### src/rtl/mips_ctrl_pkg.sv
// Shared MIPS control encodings: ALU ops, PC source, compare results, MDU and
// HI/LO codes, opcode/funct values and the ID/EX control payload.
package mips_ctrl_pkg;

    localparam int unsigned INSTR_W = 32;
    localparam int unsigned REG_W   = 5;
    localparam int unsigned CNT_W   = 4;

    typedef enum logic [3:0] {
        A_NOP  = 4'd0,  A_ADD  = 4'd1,  A_ADDU = 4'd2,  A_SUB  = 4'd3,
        A_SUBU = 4'd4,  A_AND  = 4'd5,  A_OR   = 4'd6,  A_XOR  = 4'd7,
        A_NOR  = 4'd8,  A_SLT  = 4'd9,  A_SLTU = 4'd10, A_SLL  = 4'd11,
        A_SRL  = 4'd12, A_SRA  = 4'd13, A_PASS = 4'd14, A_LUI  = 4'd15
    } alu_op_e;

    typedef enum logic [1:0] {PC_PLUS4, PC_BRANCH, PC_JUMP, PC_JR} pc_src_e;
    typedef enum logic [1:0] {CMP_LT, CMP_EQ, CMP_GT} cmp_e;
    typedef enum logic [1:0] {MDU_MULT, MDU_MULTU, MDU_DIV, MDU_DIVU} mdu_op_e;
    typedef enum logic [1:0] {HILO_NONE, HILO_HI, HILO_LO} hilo_e;
    typedef enum logic [1:0] {DST_RT, DST_RD, DST_RA} reg_dst_e;
    typedef enum logic [1:0] {BSEL_RT, BSEL_SIMM, BSEL_ZIMM} b_sel_e;
    typedef enum logic {MDU_IDLE, MDU_BUSY} mdu_state_e;

    localparam logic [5:0] OP_SPECIAL = 6'h00, OP_REGIMM = 6'h01, OP_J     = 6'h02,
                           OP_BEQ     = 6'h04, OP_BNE    = 6'h05, OP_BLEZ  = 6'h06,
                           OP_BGTZ    = 6'h07, OP_ADDI   = 6'h08, OP_ADDIU = 6'h09,
                           OP_SLTI    = 6'h0A, OP_SLTIU  = 6'h0B, OP_ANDI  = 6'h0C,
                           OP_ORI     = 6'h0D, OP_XORI   = 6'h0E, OP_LUI   = 6'h0F,
                           OP_LW      = 6'h23, OP_SW     = 6'h2B;

    localparam logic [5:0] F_SLL  = 6'h00, F_SRL  = 6'h02, F_SRA   = 6'h03, F_SLLV = 6'h04,
                           F_SRLV = 6'h06, F_SRAV = 6'h07, F_JR    = 6'h08, F_MOVZ = 6'h0A,
                           F_MOVN = 6'h0B, F_MFHI = 6'h10, F_MFLO  = 6'h12, F_MULT = 6'h18,
                           F_MULTU = 6'h19, F_DIV = 6'h1A, F_DIVU  = 6'h1B, F_ADD  = 6'h20,
                           F_ADDU = 6'h21, F_SUB  = 6'h22, F_SUBU  = 6'h23, F_AND  = 6'h24,
                           F_OR   = 6'h25, F_XOR  = 6'h26, F_NOR   = 6'h27, F_SLT  = 6'h2A,
                           F_SLTU = 6'h2B;

    // ID/EX control payload (everything except ex_valid)
    typedef struct packed {
        reg_dst_e reg_dst;
        logic     alu_a_sel;   // 1 = shamt instead of rs
        b_sel_e   alu_b_sel;
        alu_op_e  alu;
        logic     dmem_read;
        logic     dmem_write;
        logic     dmem_to_reg;
        logic     reg_write;
        hilo_e    hilo_rd;
    } id_ctrl_t;

    // Shift funct low bits: 00 left logical, 10 right logical, 11 right arithmetic
    function automatic alu_op_e shift_alu(input logic [1:0] f);
        case (f)
            2'b00:   return A_SLL;
            2'b10:   return A_SRL;
            default: return A_SRA;
        endcase
    endfunction

endpackage

### src/rtl/mdu_sched.sv
// MDU occupancy tracker: launches a multiply/divide and holds mdu_busy for
// exactly MDU_LAT cycles.
// Ports: clk, rst (sync, active-high), i_launch/i_op (accepted MDU op),
//        o_start (one-cycle launch pulse), o_op, o_busy.
module mdu_sched
    import mips_ctrl_pkg::*;
#(
    parameter int unsigned MDU_LAT = 4
) (
    input  logic       clk,
    input  logic       rst,
    input  logic       i_launch,
    input  mdu_op_e    i_op,
    output logic       o_start,
    output logic [1:0] o_op,
    output logic       o_busy
);

    mdu_state_e       r_state;
    logic [CNT_W-1:0] r_cnt;

    // Occupancy FSM; counter holds remaining busy cycles minus one
    always_ff @(posedge clk) begin
        if (rst) begin
            r_state <= MDU_IDLE;
            r_cnt   <= '0;
            o_start <= 1'b0;
            o_op    <= '0;
            o_busy  <= 1'b0;
        end else begin
            o_start <= i_launch;
            o_op    <= i_launch ? i_op : 2'd0;
            if (i_launch) begin
                r_state <= MDU_BUSY;
                r_cnt   <= CNT_W'(MDU_LAT - 1);
                o_busy  <= 1'b1;
            end else begin
                case (r_state)
                    MDU_BUSY: begin
                        if (r_cnt == '0) begin
                            r_state <= MDU_IDLE;
                            o_busy  <= 1'b0;
                        end else begin
                            r_cnt  <= r_cnt - CNT_W'(1);
                            o_busy <= 1'b1;
                        end
                    end
                    default: begin
                        r_state <= MDU_IDLE;
                        o_busy  <= 1'b0;
                    end
                endcase
            end
        end
    end

endmodule

### src/rtl/id_ctrl_pipe.sv
// ID-stage decode, hazard detection and ID/EX control register.
// Ports: clk/rst (sync, active-high); ID inputs id_valid, instr, compare
//        results, flush; EX load info ex_dmem_read/ex_rt.
//        Combinational: id_ready, pc_src, is_branch.
//        Registered: ID/EX bundle, illegal, MDU start/op/busy.
module id_ctrl_pipe
    import mips_ctrl_pkg::*;
#(
    parameter int unsigned MDU_LAT  = 4,
    parameter int unsigned ALUCTL_W = 5,
    parameter int unsigned EN_MOV   = 1
) (
    input  logic                clk,
    input  logic                rst,
    input  logic                id_valid,
    input  logic [INSTR_W-1:0]  instr,
    input  logic [1:0]          rs_cmp_rt,
    input  logic [1:0]          rs_cmp_zero,
    input  logic                flush,
    input  logic                ex_dmem_read,
    input  logic [REG_W-1:0]    ex_rt,
    output logic                id_ready,
    output logic [1:0]          pc_src,
    output logic                is_branch,
    output logic                ex_valid,
    output logic [1:0]          reg_dst,
    output logic                alu_a_sel,
    output logic [1:0]          alu_b_sel,
    output logic [ALUCTL_W-1:0] alu_ctl,
    output logic                dmem_read,
    output logic                dmem_write,
    output logic                dmem_to_reg,
    output logic                reg_write,
    output logic                mdu_start,
    output logic [1:0]          mdu_op,
    output logic [1:0]          hilo_rd,
    output logic                mdu_busy,
    output logic                illegal
);

    logic [5:0]       w_op, w_funct;
    logic [REG_W-1:0] w_rs, w_rt;
    logic             w_unused_instr;
    id_ctrl_t         w_dec, w_bun;
    logic             w_legal, w_rt_src, w_mdu_cls, w_mdu_launch, w_cti, w_taken;
    mdu_op_e          w_mdu_op;
    pc_src_e          w_tgt;
    logic             w_kill, w_load_use, w_stall, w_accept;

    assign w_op           = instr[31:26];
    assign w_rs           = instr[25:21];
    assign w_rt           = instr[20:16];
    assign w_funct        = instr[5:0];
    assign w_unused_instr = ^instr[15:6];

    // Instruction decode
    always_comb begin
        w_dec        = '0;
        w_legal      = 1'b0;
        w_rt_src     = 1'b0;
        w_mdu_cls    = 1'b0;
        w_mdu_launch = 1'b0;
        w_mdu_op     = MDU_MULT;
        w_cti        = 1'b0;
        w_taken      = 1'b0;
        w_tgt        = PC_PLUS4;
        case (w_op)
            OP_SPECIAL: begin
                case (w_funct)
                    F_SLL, F_SRL, F_SRA, F_SLLV, F_SRLV, F_SRAV: begin
                        w_legal           = 1'b1;
                        w_rt_src          = 1'b1;
                        w_dec.reg_dst     = DST_RD;
                        w_dec.alu_a_sel   = ~w_funct[2];
                        w_dec.alu         = shift_alu(w_funct[1:0]);
                        w_dec.reg_write   = 1'b1;
                    end
                    F_JR: begin
                        w_legal = 1'b1;
                        w_cti   = 1'b1;
                        w_taken = 1'b1;
                        w_tgt   = PC_JR;
                    end
                    F_MOVZ, F_MOVN: begin
                        if (EN_MOV != 0) begin
                            w_legal         = 1'b1;
                            w_rt_src        = 1'b1;
                            w_dec.reg_dst   = DST_RD;
                            w_dec.alu       = A_PASS;
                            // MOVZ writes on equal-to-zero, MOVN on the inverse
                            w_dec.reg_write = (rs_cmp_zero == CMP_EQ) ^ w_funct[0];
                        end
                    end
                    F_MFHI, F_MFLO: begin
                        w_legal         = 1'b1;
                        w_mdu_cls       = 1'b1;
                        w_dec.reg_dst   = DST_RD;
                        w_dec.reg_write = 1'b1;
                        w_dec.hilo_rd   = w_funct[1] ? HILO_LO : HILO_HI;
                    end
                    F_MULT, F_MULTU, F_DIV, F_DIVU: begin
                        w_legal      = 1'b1;
                        w_rt_src     = 1'b1;
                        w_mdu_cls    = 1'b1;
                        w_mdu_launch = 1'b1;
                        w_mdu_op     = mdu_op_e'(w_funct[1:0]);
                    end
                    F_ADD, F_ADDU, F_SUB, F_SUBU, F_AND, F_OR, F_XOR, F_NOR: begin
                        w_legal         = 1'b1;
                        w_rt_src        = 1'b1;
                        w_dec.reg_dst   = DST_RD;
                        w_dec.alu       = alu_op_e'(4'(w_funct[2:0]) + 4'd1);
                        w_dec.reg_write = 1'b1;
                    end
                    F_SLT, F_SLTU: begin
                        w_legal         = 1'b1;
                        w_rt_src        = 1'b1;
                        w_dec.reg_dst   = DST_RD;
                        w_dec.alu       = w_funct[0] ? A_SLTU : A_SLT;
                        w_dec.reg_write = 1'b1;
                    end
                    default: ;
                endcase
            end
            OP_REGIMM: begin
                // rt selects BLTZ (0) / BGEZ (1)
                if (w_rt[4:1] == 4'd0) begin
                    w_legal = 1'b1;
                    w_cti   = 1'b1;
                    w_tgt   = PC_BRANCH;
                    w_taken = (rs_cmp_zero == CMP_LT) ^ w_rt[0];
                end
            end
            OP_J: begin
                w_legal = 1'b1;
                w_cti   = 1'b1;
                w_taken = 1'b1;
                w_tgt   = PC_JUMP;
            end
            OP_BEQ, OP_BNE: begin
                w_legal  = 1'b1;
                w_rt_src = 1'b1;
                w_cti    = 1'b1;
                w_tgt    = PC_BRANCH;
                w_taken  = (rs_cmp_rt == CMP_EQ) ^ w_op[0];
            end
            OP_BLEZ, OP_BGTZ: begin
                w_legal = 1'b1;
                w_cti   = 1'b1;
                w_tgt   = PC_BRANCH;
                w_taken = ((rs_cmp_zero == CMP_GT) == w_op[0]);
            end
            OP_ADDI, OP_ADDIU, OP_SLTI, OP_SLTIU: begin
                w_legal         = 1'b1;
                w_dec.alu_b_sel = BSEL_SIMM;
                w_dec.reg_write = 1'b1;
                case (w_op[1:0])
                    2'b00:   w_dec.alu = A_ADD;
                    2'b01:   w_dec.alu = A_ADDU;
                    2'b10:   w_dec.alu = A_SLT;
                    default: w_dec.alu = A_SLTU;
                endcase
            end
            OP_ANDI, OP_ORI, OP_XORI, OP_LUI: begin
                w_legal         = 1'b1;
                w_dec.alu_b_sel = BSEL_ZIMM;
                w_dec.reg_write = 1'b1;
                case (w_op[1:0])
                    2'b00:   w_dec.alu = A_AND;
                    2'b01:   w_dec.alu = A_OR;
                    2'b10:   w_dec.alu = A_XOR;
                    default: w_dec.alu = A_LUI;
                endcase
            end
            OP_LW: begin
                w_legal           = 1'b1;
                w_dec.alu_b_sel   = BSEL_SIMM;
                w_dec.alu         = A_ADDU;
                w_dec.dmem_read   = 1'b1;
                w_dec.dmem_to_reg = 1'b1;
                w_dec.reg_write   = 1'b1;
            end
            OP_SW: begin
                w_legal          = 1'b1;
                w_rt_src         = 1'b1;
                w_dec.alu_b_sel  = BSEL_SIMM;
                w_dec.alu        = A_ADDU;
                w_dec.dmem_write = 1'b1;
            end
            default: ;
        endcase
    end

    // Hazards: kill beats stall; illegal words never stall
    assign w_kill     = flush | ~id_valid;
    assign w_load_use = ex_dmem_read && (ex_rt != '0) &&
                        ((ex_rt == w_rs) || (w_rt_src && (ex_rt == w_rt)));
    assign w_stall    = ~w_kill & w_legal & (w_load_use | (mdu_busy & w_mdu_cls));
    assign w_accept   = ~w_kill & w_legal & ~w_stall;
    assign w_bun      = w_accept ? w_dec : '0;

    assign id_ready  = ~rst & ~w_stall;
    assign pc_src    = (~rst & w_accept & w_taken) ? w_tgt : PC_PLUS4;
    assign is_branch = ~rst & w_accept & w_cti;

    // ID/EX register; anything not accepted becomes a bubble
    always_ff @(posedge clk) begin
        if (rst) begin
            ex_valid    <= 1'b0;
            reg_dst     <= '0;
            alu_a_sel   <= 1'b0;
            alu_b_sel   <= '0;
            alu_ctl     <= '0;
            dmem_read   <= 1'b0;
            dmem_write  <= 1'b0;
            dmem_to_reg <= 1'b0;
            reg_write   <= 1'b0;
            hilo_rd     <= '0;
            illegal     <= 1'b0;
        end else begin
            ex_valid    <= w_accept;
            reg_dst     <= w_bun.reg_dst;
            alu_a_sel   <= w_bun.alu_a_sel;
            alu_b_sel   <= w_bun.alu_b_sel;
            alu_ctl     <= ALUCTL_W'(w_bun.alu);
            dmem_read   <= w_bun.dmem_read;
            dmem_write  <= w_bun.dmem_write;
            dmem_to_reg <= w_bun.dmem_to_reg;
            reg_write   <= w_bun.reg_write;
            hilo_rd     <= w_bun.hilo_rd;
            illegal     <= ~w_kill & ~w_legal;
        end
    end

    mdu_sched #(.MDU_LAT(MDU_LAT)) u_mdu_sched (
        .clk      (clk),
        .rst      (rst),
        .i_launch (w_accept & w_mdu_launch),
        .i_op     (w_mdu_op),
        .o_start  (mdu_start),
        .o_op     (mdu_op),
        .o_busy   (mdu_busy)
    );

endmodule
### config.mk
export PLATFORM = ihp-sg13g2
export DESIGN_NAME = id_ctrl_pipe
export DESIGN_NICKNAME = d
export VERILOG_FILES = /design/src/rtl/mips_ctrl_pkg.sv /design/src/rtl/mdu_sched.sv /design/src/rtl/id_ctrl_pipe.sv
export SDC_FILE = /design/constraint.sdc
export NUM_CORES = 1
export LEC_CHECK = 0
export BUFFER_PORTS_ARGS = -buffer_cell sg13g2_buf_4
export CORE_UTILIZATION = 46
export CTS_BUF_LIST = sg13g2_buf_16
export DETAILED_ROUTE_END_ITERATION = 8
export PLACE_DENSITY = 0.79
export SLEW_MARGIN = 0
export SYNTH_ARGS = -nofsm -noshare
export SYNTH_HDL_FRONTEND = slang
export SYNTH_SLANG_ARGS = --single-unit
### constraint.sdc
create_clock -name clk -period 1.02 [get_ports clk]
set_input_delay 0.051 -clock clk [delete_from_list [all_inputs] [get_ports clk]]
set_output_delay 0.051 -clock clk [all_outputs]
set_load 0.02 [all_outputs]
Word level (Yosys, flattened, before mapping):

Cells that the tools add are included.

* bits in latches: 0
* bits in registers: 25
* memory bits (read-only): 0
* input bits: 46
* memories: 0
* RAM bits: 0
* logic and storage cells: 175

* equality and inequality tests: 50
* bitwise operators: 28
* reduce and logical (&&, ||, !) cells: 43
* shift operators: 0
* mux-type cells: 36
* add/subtract/negate cells: 2
* divide/modulo/power cells: 0
* $lt $le $gt $ge: 0
* multiply operators: 0

Operators by type and width (number)
* == test 6 bit (second input constant): 12
* == test 6 x 4 -> 1 bit (second input constant): 11
* == test 6 x 3 -> 1 bit (second input constant): 7
* == test 6 x 5 -> 1 bit (second input constant): 6
* one-hot mux 4 bit (4 select lines): 2
* OR reduction 4 bit: 7
* OR reduction 25 bit: 1
* one-hot mux 4 bit (3 select lines): 2
* OR reduction 22 bit: 1
* OR reduction 20 bit: 1
* == test 6 x 2 -> 1 bit (second input constant): 3
* OR reduction 18 bit: 1
* OR reduction 6 bit: 3
* two-way mux 1 bit: 16
* OR reduction 2 bit: 8
* OR reduction 15 bit: 1
* two-way mux 2 bit: 7
* NOT 1 bit: 13
* zero test 6 bit: 2
* AND 1 bit: 10
* == test 5 bit: 2
* OR reduction 9 bit: 1
* zero test 4 bit: 2
* one-hot mux 2 bit (4 select lines): 1
* other kinds (23): 39

Longest topological paths before layout:

Gate-level depths: netlist of the first run.

* depth after elaboration: 14
* depth in mapped cells: 10

Hierarchy:

From an unflattened synthesis of the first run, not the netlist that was laid out.

* cells, all modules: 214
* area total of the unflattened synthesis: 3031.7 um^2

Modules (own cells, without submodules)
* id_ctrl_pipe: area an instance 2423.9 um^2, cells an instance 183, sequential area each 734.8 um^2, instances 1
* mdu_sched: area an instance 607.8 um^2, cells an instance 31, sequential area each 391.9 um^2, instances 1

Least setup slack after synthesis of the first run:

Ideal clock, no wire load.

* path kind: input to output
* from: input instr[26]
* to: output is_branch
* buffers on the path: 4
* slack: -0.109 ns
* stages on the path: 10
* arrival: 1.078 ns
* path through: buf_8 -> nor4_2 -> and2_1 -> buf_8 -> nand4_1 -> nand3_1 -> nand4_1 -> buf_4 -> buf_16 -> nor2_1

* word-level cells in the longest chain between the ends: 12

Ends and longest elaborated chain
* from (decl): line id_ctrl_pipe.sv:16 `input logic [INSTR_W-1:0] instr,`
* == test 6 x 3 -> 1 bit / == test 6 bit (equally long branches): line id_ctrl_pipe.sv:67 `case (w_op)`
* OR reduction 3 bit (no line)
* one-hot mux 1 bit (2 select lines): line id_ctrl_pipe.sv:67
* logical AND 1 bit: line id_ctrl_pipe.sv:197 `((ex_rt == w_rs) || (w_rt_src && (ex_rt == w_rt)));`
* logical OR 1 bit: line id_ctrl_pipe.sv:197
* logical AND 1 bit: line id_ctrl_pipe.sv:196 `assign w_load_use = ex_dmem_read && (ex_rt != '0) &&`
* bitwise OR 1 bit: line id_ctrl_pipe.sv:198 `assign w_stall = ~w_kill & w_legal & (w_load_use | (mdu_busy & w_mdu_cls));`
* AND 1 bit: line id_ctrl_pipe.sv:198
* NOT 1 bit: line id_ctrl_pipe.sv:199 `assign w_accept = ~w_kill & w_legal & ~w_stall;`
* AND 1 bit: line id_ctrl_pipe.sv:199
* AND 1 bit: line id_ctrl_pipe.sv:204 `assign is_branch = ~rst & w_accept & w_cti;`
* AND 1 bit (*): line id_ctrl_pipe.sv:204
* to (decl): line id_ctrl_pipe.sv:24 `output logic is_branch,`

Every way passes the cells marked *; elsewhere a longest branch is shown, timed or not.

Final worst setup path of the first run:

* from: input ex_rt[2]
* to: register alu_ctl[3]

* word-level cells in the longest chain between the ends: 10

Ends and longest elaborated chain
* from (decl): line id_ctrl_pipe.sv:21 `input logic [REG_W-1:0] ex_rt,`
* == test 5 bit: line id_ctrl_pipe.sv:197
* logical AND 1 bit: line id_ctrl_pipe.sv:197
* logical OR 1 bit: line id_ctrl_pipe.sv:197
* logical AND 1 bit (*): line id_ctrl_pipe.sv:196
* bitwise OR 1 bit (*): line id_ctrl_pipe.sv:198
* AND 1 bit (*): line id_ctrl_pipe.sv:198
* NOT 1 bit (*): line id_ctrl_pipe.sv:199
* AND 1 bit (*): line id_ctrl_pipe.sv:199
* NOT 1 bit (no line) (*)
* OR reduction 2 bit (no line) (*)
* to (signal assigned): line id_ctrl_pipe.sv:225 `alu_ctl <= ALUCTL_W'(w_bun.alu);`
* to (decl): line id_ctrl_pipe.sv:29 `output logic [ALUCTL_W-1:0] alu_ctl,`

Marked as above.
A chain may end at the register's enable or synchronous reset.

==> flow_summary.toml, run 1 <==
[outcome]
status = "finished, violations left"
violations = "negative setup slack"

[timing]
grt_setup_unrepaired = "true"
whs_ns = 0.08680
relSlewSlack_pct = 91.85
setup_slack_ns = -0.1036
fanout_violations = 0
fin_crit_ns = 1.124
slew_viol_final = 0
finalSetupViolCount = 17
finalHoldViolations = 0
skew_ns = 0.0007243
period_share_pct = 110.2
fmax_ghz = 0.8900
worst_pin_slew_ns = 0.2045

[detailed_routing]
route.vias.total = 1845
wl_per_cell_um = 20.56
drtAntennaViolNets = 0
drt-total-wl_um = 7340
drc = 0
first_pass_iters = 4
viasPerCell = 5.168
drt_iter0_drc = 100

[setup_path]
critical_path_class = "primary input to flip-flop"
crit_path_max_fanout = 8
crit_buf_inv = 4
cp_num_cells = 10
cpMaxStageDelayCell = "or4_1"
cp.arrival_ns = 1.13
rrSetupSlack_ns = -0.04
crit_chain = "buf_16 -> or4_1 -> o21ai_1 -> nor4_1 -> nor2b_2 -> nand4_1 -> buf_4 -> buf_4 -> buf_16 -> a21oi_1"
endpoint_kind = "flip-flop"
critPathTopFamily = "simple AND/OR/NAND/NOR gates"
cp.required_ns = 1.02
cp_slowest_stage_delay_ns = 0.20
worstSetupStartpointType = "primary input"
r2r_cells = 8

[synthesis]
synth_compound_area_share_pct = 13.82
ys_warn_count = 1
syn_inst = 212
ys_ff_latch = 23
synthXorXnorAreaFrac_pct = 7.565
synth_mux_area_share_pct = 0
synth_seq_area_share_pct = 36.70
synth_comb_area_leader = "simple AND/OR/NAND/NOR gates"
synth-simple-area-share_pct = 32.04
syn_area_per_cell_um2 = 14.48
synth_area_um2 = 3070
yosysUniqueCellTypes = 34

[global_route]
antenna_found_initial = 0
grt_pass1_wl_um = 10960
grt_pass1_vias = 1789
grt_max_degree = 9
grt_usage_pct = 7.019
grt_overflow = 0

[place]
port_buffers = 59
dp_hpwl_um = 5804
globalplace.congestion = 0.5926
dp_cells = 343
placed_area_um2 = 4378

[finish]
n_fill_cell = 303
antenna_cells = 0
syn_to_final_growth_pct = 61.35
nNetsFinal = 404
fin_area_um2 = 4953
final_core_util_pct = 76.92
largest_registers = "alu_ctl x4, u_mdu_sched.r_cnt x4"
fin_cells = 357
drive_gt1_share_pct = 29.41

[worst_hold_path]
holdPathStages = 2
hold_class = "primary input to flip-flop"

[clock_tree]
worstSkewPairLatency_ns = 0.13
cts_buffer_depth = 2
cts.sinks = 23
htree_levels = 2
cts_tree = "built"
clkTransAtPathRegs_ns = 0.02
clockRootBuffer = "buf_16"
numCtsBuffers = 5
hold_buffers = 0

[die]
die_area_um2 = 13620
num_rows = 21
die_width_um = 116.7
taps = 0
io_pins = 72
fp.coreArea_um2 = 6439
die_h_um = 116.7
start_util_pct = 47.68

[pwr]
power_density_nw_per_um2 = 516.7
cellLeakagePower_nw = 134.8
ir_drop_mv = 2.869

[flow_run]
cap_violations = 0
## cell type report
type	count	area, um^2	area share (%)
inverters	11	61.69	1.245
multi-input cells	162	1758	35.49
tie cells	25	181.4	3.663
clock buffers	5	226.8	4.579
repair buffers	130	1593	32.16
clock inverters	1	5.443	0.1099
flip-flops and latches	23	1127	22.75
## cell families after synthesis
group / Yosys count
flops: 23
buf+inv: 25
simple gates: 104
xor+xnor: 16
other cells: 2
compound gates: 42
## cells in the mapped netlist, drive strengths merged
cell type	instances	area, um^2
a21o	5	63.50
a21oi	12	114.3
a221oi	2	29.03
a22oi	5	54.24
and2	4	36.29
and3	2	25.40
and4	1	14.52
buf	14	228.6
dfrbpq	23	1127
inv	11	59.88
nand2	10	72.58
nand2b	12	108.9
nand3	7	63.50
nand4	8	87.09
nor2	20	163.3
nor2b	12	116.1
nor3	13	117.9
nor4	9	108.9
o21ai	18	163.3
or2	3	27.22
or3	1	12.70
or4	2	29.03
tiehi	1	7.258
tielo	1	7.258
xnor2	9	130.6
xor2	7	101.6
## layout by cell type (no fill, tap or decap), types with 8 or more instances in the layout
| cell | n |
|---|---|
| buf_1 | 59 |
| buf_16 | 9 |
| buf_2 | 8 |
| buf_4 | 53 |
| dfrbpq_1 | 23 |
| inv_1 | 11 |
| nand2_1 | 8 |
| nand2b_1 | 12 |
| nand4_1 | 8 |
| nor2_1 | 14 |
| nor3_1 | 11 |
| o21ai_1 | 18 |
| tiehi | 23 |
| xnor2_1 | 9 |
## final timing paths
check                                       endpoint                  from
worst max-delay path                      alu_ctl[3]              ex_rt[2]
worst min-delay path            u_mdu_sched.r_cnt[2]                   rst
worst max register to register            alu_ctl[3]    u_mdu_sched.o_busy
worst min register to register  u_mdu_sched.r_cnt[3]  u_mdu_sched.r_cnt[3]
## power by group
group / switching (mW) / internal [mW]
Clock: 0.258 / 0.716
Combinational: 0.164 / 0.194
Sequential: 0.000580 / 1.23
Total: 0.423 / 2.14
## worst register-to-register path: stages, from the launching register on
cell	delay, ns
dfrbpq_1	0.18
nor2b_2	0.08
nand4_1	0.05
nor2b_2	0.12
nand4_1	0.14
buf_4	0.13
buf_4	0.09
buf_16	0.08
a21oi_1	0.06
## per-layer routing
metal   up-vias  GRT usage [%]  routed length [um]
Metal1     1023              -                   -
Metal2      793          19.43                4324
Metal3       29          9.845                2895
Metal4        0         0.1403                 120
Metal5        -              0                   0
## per-stage QoR
| step | setup TNS [ns] | setup WS [ns] | power (mW) |
|---|---|---|---|
| floorplan | -0.02525 | -0.01108 | 1.404 |
| global placement | -2.527 | -0.1268 | 1.539 |
| detailed placement | -2.957 | -0.1541 | 1.545 |
| CTS | -0.4281 | -0.07466 | 2.535 |
| global route | -3.045 | -0.1760 | 2.636 |
| finish | -1.147 | -0.1036 | 2.559 |
## what timing repair did
action / 4_1_cts / 5_1_grt
cloned: 0 / 0
pin swaps: 6 / 15
setup endpoints to repair: 10 / 26
setup buffers: 7 / 5
resized for setup: 4 / 30
No activity file was read; power rests on OpenSTA's default activity.
==> inputs of run 2 (changes only) <==
- PLACE_DENSITY: 0.79 -> 0.82
- SYNTH_HIERARCHICAL: not set -> 1
==> run 2 against run 1 <==
Net effect: routed wire length is 0.38% higher; final area is 0.59% higher; clock-buffer cell count stayed put; area after synthesis is 1.2% lower; the flow still finishes with violations (negative setup slack); largest power group unchanged; setup slack worse by 0.024 ns.
==> flow_summary.toml, run 2 <==
[outcome]
status = "finished, violations left"
violations = "negative setup slack"

[detailed_routing]
drt-total-wl_um = 7368
viasPerCell = 5.302
wl_per_cell_um = 20.08
drt_iter0_drc = 128
first_pass_iters = 4
route.vias.total = 1946
drc = 0
drtAntennaViolNets = 0

[place]
globalplace.congestion = 0.5662
port_buffers = 59
dp_slack_ns = -0.2746
dp_hpwl_um = 5865
placed_area_um2 = 4465

[finish]
n_fill_cell = 287
largest_registers = "alu_ctl x4, u_mdu_sched/r_cnt x4"
final_common_cell = "buf_1"
syn_to_final_growth_pct = 64.33
drive_gt1_share_pct = 28.61
fin_area_um2 = 4982
layout_common_cells = "buf_1 (70), buf_4 (55), dfrbpq_1 (23), tiehi (23), a21oi_1 (18)"
antenna_cells = 0
nNetsFinal = 414

[clock_tree]
clockRootBuffer = "buf_16"
worstSkewPairLatency_ns = 0.13
numCtsBuffers = 5
cts.sinks = 23
cts_buffer_depth = 2
htree_levels = 2
hold_buffers = 0
cts_tree = "built"
clkTransAtPathRegs_ns = 0.02

[timing]
worst_pin_slew_ns = 0.1781
fanout_violations = 0
slew_viol_final = 0
period_share_pct = 112.5
fmax_ghz = 0.8714
whs_ns = 0.1421
grt_setup_unrepaired = "true"
fin_crit_ns = 1.148
setup_slack_ns = -0.1276
finalHoldViolations = 0
finalSetupViolCount = 25
relSlewSlack_pct = 92.90
skew_ns = 0.002260

[synthesis]
yosysUniqueCellTypes = 38
synth_seq_area_share_pct = 37.16
synth_area_leaders = "dfrbpq_1 (37%), a21oi_1 (6.3%), o21ai_1 (4.5%)"
yosysTopAreaCell = "dfrbpq_1"
synth_area_um2 = 3032
synthFlopType = "dfrbpq_1"
syn_inst = 214
syn_area_per_cell_um2 = 14.17
ys_warn_count = 4
ys_ff_latch = 23
yosys-top-cells-count = "dfrbpq_1 (23), a21oi_1 (21), nor2_1 (15), o21ai_1 (15)"
yosysMostFrequentCell = "dfrbpq_1"
synth_top_area_share_pct = 37.16

[setup_path]
startpoint = "instr[31]"
cp.required_ns = 1.02
crit_path_max_fanout = 5
critical_path_class = "primary input to flip-flop"
timing.rr.start = "u_mdu_sched/r_state"
cp.arrival_ns = 1.15
worstSetupStartpointType = "primary input"
endpoint_kind = "flip-flop"

[die]
die_width_um = 116.2
die_h_um = 116.2
num_rows = 21
die_area_um2 = 13500
start_util_pct = 47.36
taps = 0
fp.coreArea_um2 = 6401
io_pins = 72

[global_route]
grt_usage_pct = 7.219
antenna_found_initial = 0
grt_overflow = 0
grt_pass1_vias = 1865
grt_pass1_wl_um = 11250
grt_max_degree = 9

[flow_run]
cap_violations = 0

[worst_hold_path]
hp-start = "rst"
hold_class = "primary input to flip-flop"

[pwr]
power_density_nw_per_um2 = 511.1
ir_drop_mv = 2.881
cellLeakagePower_nw = 130.0
==> run 2: worst max-delay path, cell delays in order <==
cell and delay (ns):
buf_16 0.06, nor4_2 0.13, and2_2 0.16, nand3_1 0.10
o21ai_1 0.18, nor2_2 0.07, and3_1 0.09, buf_1 0.08
or2_1 0.14, a21oi_1 0.10
==> run 2: metal layers <==
metal | vias up | track usage [%] | routed length (um) | share of wire [%]
Metal4 | 2 | 0 | 258 | 3.5
Metal5 | - | 0 | 4 | 0.054
Metal1 | 1043 | - | - | -
Metal2 | 842 | 19.49 | 4062 | 55
Metal3 | 59 | 10.59 | 3043 | 41
==> run 2: worst paths after layout <==
check	slack, ns	cells after the start	end
max	-0.13	10	u_mdu_sched/r_cnt[2]
min	0.14	3	illegal
max reg2reg	0.04	7	u_mdu_sched/r_cnt[2]
min reg2reg	0.31	2	u_mdu_sched/r_cnt[3]
==> run 2: metrics by stage <==
step | setup TNS [ns] | utilization [%] | power, mW | std cells
after floorplan | -1.795 | - | 1.390 | 236
after global placement | -4.478 | 69.76 | 1.537 | 351
after detailed placement | -4.865 | 69.76 | 1.543 | 351
after CTS | -0.9003 | 76.19 | 2.543 | 362
after global routing | -3.258 | 77.83 | 2.626 | 367
final | -1.319 | 77.83 | 2.546 | 367
==> run 2: cells by family (layout without fill, tap and decap cells) <==
| logic type | Yosys count | in the layout | share of synthesized area, % |
|---|---|---|---|
| and+or+nand+nor | 101 | 101 | 32.08 |
| AOI/OAI and AO/OA | 47 | 47 | 15.56 |
| buffers and inverters | 27 | 158 | 8.259 |
| DFF | 23 | 23 | 37.16 |
| xor gates and xnor gates | 13 | 13 | 6.224 |
| other | 3 | 25 | 0.7182 |
==> run 2: power breakdown <==
part	switching, mW	total [mW]	internal (mW)
clock network	0.257	0.972	0.716
registers	0.000568	1.23	1.23
logic	0.168	0.346	0.179
==> run 2: repair_timing <==
item,4_1_cts,5_1_grt
setup buffers,6,6
gates resized for setup,20,13
setup endpoints to repair,26,26
pin swaps,13,12
endpoints found under the hold margin,0,0
==> run 2: area by class of cell <==
type                       instances  area (um^2)  share of cell area, %
tie                               25        181.4                  3.642
sequential                        23         1127                  22.61
timing repair buffer             137         1589                  31.90
multi-input combinational        161         1764                  35.40
clock buffer                       5        226.8                  4.552
clock inverter                     1        5.443                 0.1092
inverter                          15        88.91                  1.784
==> inputs of run 3 (changes only) <==
- CORE_UTILIZATION: 46 -> 47
- CTS_BUF_LIST: sg13g2_buf_16 -> sg13g2_buf_4
- MAX_ROUTING_LAYER: not set -> Metal4
- PLACE_DENSITY: 0.82 -> 0.83
- SLEW_MARGIN: 0 -> not set
==> run 3 against run 2 <==
Net effect: the flow still finishes with violations (negative setup slack); sequential power is essentially flat; die area down 1.5%; clock skew is 0.00073 ns higher; critical path type is now primary input to primary output; via count is 0.41% higher; final area down 2.0%; first-iteration DRC count down 17%; sequential share of layout area up 0.46 points; core utilization grew 3.2 points; cell count increased by 0.27%; routed wire length grew 2.0%; hold slack got worse by 0.063 ns.
==> flow_summary.toml, run 3 (synthesis results as in run 2) <==
[outcome]
status = "finished, violations left"
violations = "negative setup slack"

[global_route]
grt_pass1_vias = 1931
grt_usage_pct = 10.62
grt_pass1_wl_um = 11760
grt_max_degree = 9
antenna_found_initial = 0
grt_overflow = 0

[timing]
fin_crit_ns = 1.150
period_share_pct = 112.7
grt_setup_unrepaired = "true"
worst_pin_slew_ns = 0.1759
fanout_violations = 0
setup_slack_ns = -0.1299
tns_ns = -1.658
skew_ns = 0.002985
slew_viol_final = 0
finalHoldViolations = 0
relSlewSlack_pct = 92.98
finalSetupViolCount = 21
fmax_ghz = 0.8696

[finish]
final_common_cell = "buf_1"
antenna_cells = 0
largest_registers = "alu_ctl x4, u_mdu_sched/r_cnt x4"
multi_input_area_um2 = 1764
seqCellArea_um2 = 1127
layout_common_cells = "buf_1 (67), buf_4 (59), dfrbpq_1 (23), tiehi (23), a21oi_1 (17)"
nNetsFinal = 415
syn_to_final_growth_pct = 61.04
drive_gt1_share_pct = 29.89
n_fill_cell = 249

[die]
io_pins = 72
taps = 0
fp.coreArea_um2 = 6024
die_area_um2 = 13300
die_width_um = 115.3
die_h_um = 115.3
start_util_pct = 50.33
num_rows = 20

[pwr]
ir_drop_mv = 2.770
power_density_nw_per_um2 = 396.5
total_power_mw = 1.936
cellLeakagePower_nw = 112.6

[setup_path]
crit_chain = "buf_16 -> nor4_2 -> and2_2 -> buf_1 -> nand4_1 -> a21oi_2 -> or3_1 -> buf_8 -> a21oi_2 -> buf_8"
cp.required_ns = 0.97
crit_path_max_fanout = 5
endpoint_kind = "primary output"
critPathTopFamily = "simple AND/OR/NAND/NOR gates"
r2r_cells = 7
cp.arrival_ns = 1.10
cp_num_cells = 10
rrSetupSlack_ns = 0.02
critical_path_class = "primary input to primary output"
cpMaxStageDelayCell = "nand4_1"
cp_slowest_stage_delay_ns = 0.16
crit_buf_inv = 4
worstSetupStartpointType = "primary input"

[detailed_routing]
route.vias.total = 1954
drtAntennaViolNets = 0
viasPerCell = 5.310
first_pass_iters = 4
drt-total-wl_um = 7513
drt_iter0_drc = 106
drc = 0
wl_per_cell_um = 20.42

[worst_hold_path]
hold_class = "primary input to flip-flop"
holdPathStages = 3

[clock_tree]
hold_buffers = 0
cts.sinks = 23
clkTransAtPathRegs_ns = 0.04
htree_levels = 2
clockRootBuffer = "buf_4"
worstSkewPairLatency_ns = 0.19
numCtsBuffers = 5
cts_buffer_depth = 2
cts_tree = "built"

[place]
dp_hpwl_um = 6012
globalplace.congestion = 0.6880
dp_slack_ns = -0.2317
port_buffers = 59

[flow_run]
cap_violations = 0
-- run 3: changes by cell type in the layout (fill, tap and decap cells not counted), moves of 2 or more --
cell and change:
buf_1 -3, buf_16 -5, buf_2 +2, buf_4 +4, buf_8 +3
-- run 3: what timing repair did --
item	4_1_cts	5_1_grt
endpoints found under the setup margin	8	26
pin swaps	10	18
resized for setup	17	20
setup buffers	5	8
-- run 3: worst paths after layout --
| kind | startpoint | to |
|---|---|---|
| hold reg to reg | u_mdu_sched/r_cnt[3] | u_mdu_sched/r_cnt[3] |
| hold / removal | rst | illegal |
| setup reg to reg | u_mdu_sched/r_state | dmem_write |
| setup / recovery | instr[31] | pc_src[0] |
-- run 3: area by class of cell --
type | instances | area share (%)
Tie cell | 25 | 3.716
Multi-Input combinational cell | 161 | 36.12
Clock inverter | 1 | 0.1115
Timing Repair Buffer | 138 | 33.63
Inverter | 15 | 1.858
Sequential cell | 23 | 23.08
Clock buffer | 5 | 1.486
-- run 3: routing by layer --
metal | global-route usage [%] | wire length [um]
Metal5 | - | 0
Metal4 | 0.2451 | 356
Metal3 | 11.16 | 3173
Metal2 | 20.27 | 3983
-- run 3: stage by stage --
stage | hold WS (ns) | util (%) | std cells | area, um^2
4_1_cts | 0.09798 | 78.61 | 364 | 4736
5_1_grt | 0.07369 | 81.05 | 368 | 4883
6_report | 0.07886 | 81.05 | 368 | 4883
3_5_place_dp | 0.2834 | 74.28 | 353 | 4474
2_1_floorplan | 0.1037 | - | 236 | 3259
3_3_place_gp | 0.2808 | 74.28 | 353 | 4474
-- run 3: worst min-delay path, stage by stage --
cell	delay, ns
buf_4	0.07
nor2_2	0.05
and3_1	0.07
-- run 3: report_power, final --
group	total, mW	switching [mW]	internal [mW]
combinational	0.351	0.169	0.182
clock	0.363	0.180	0.183
sequential	1.22	0.000568	1.22
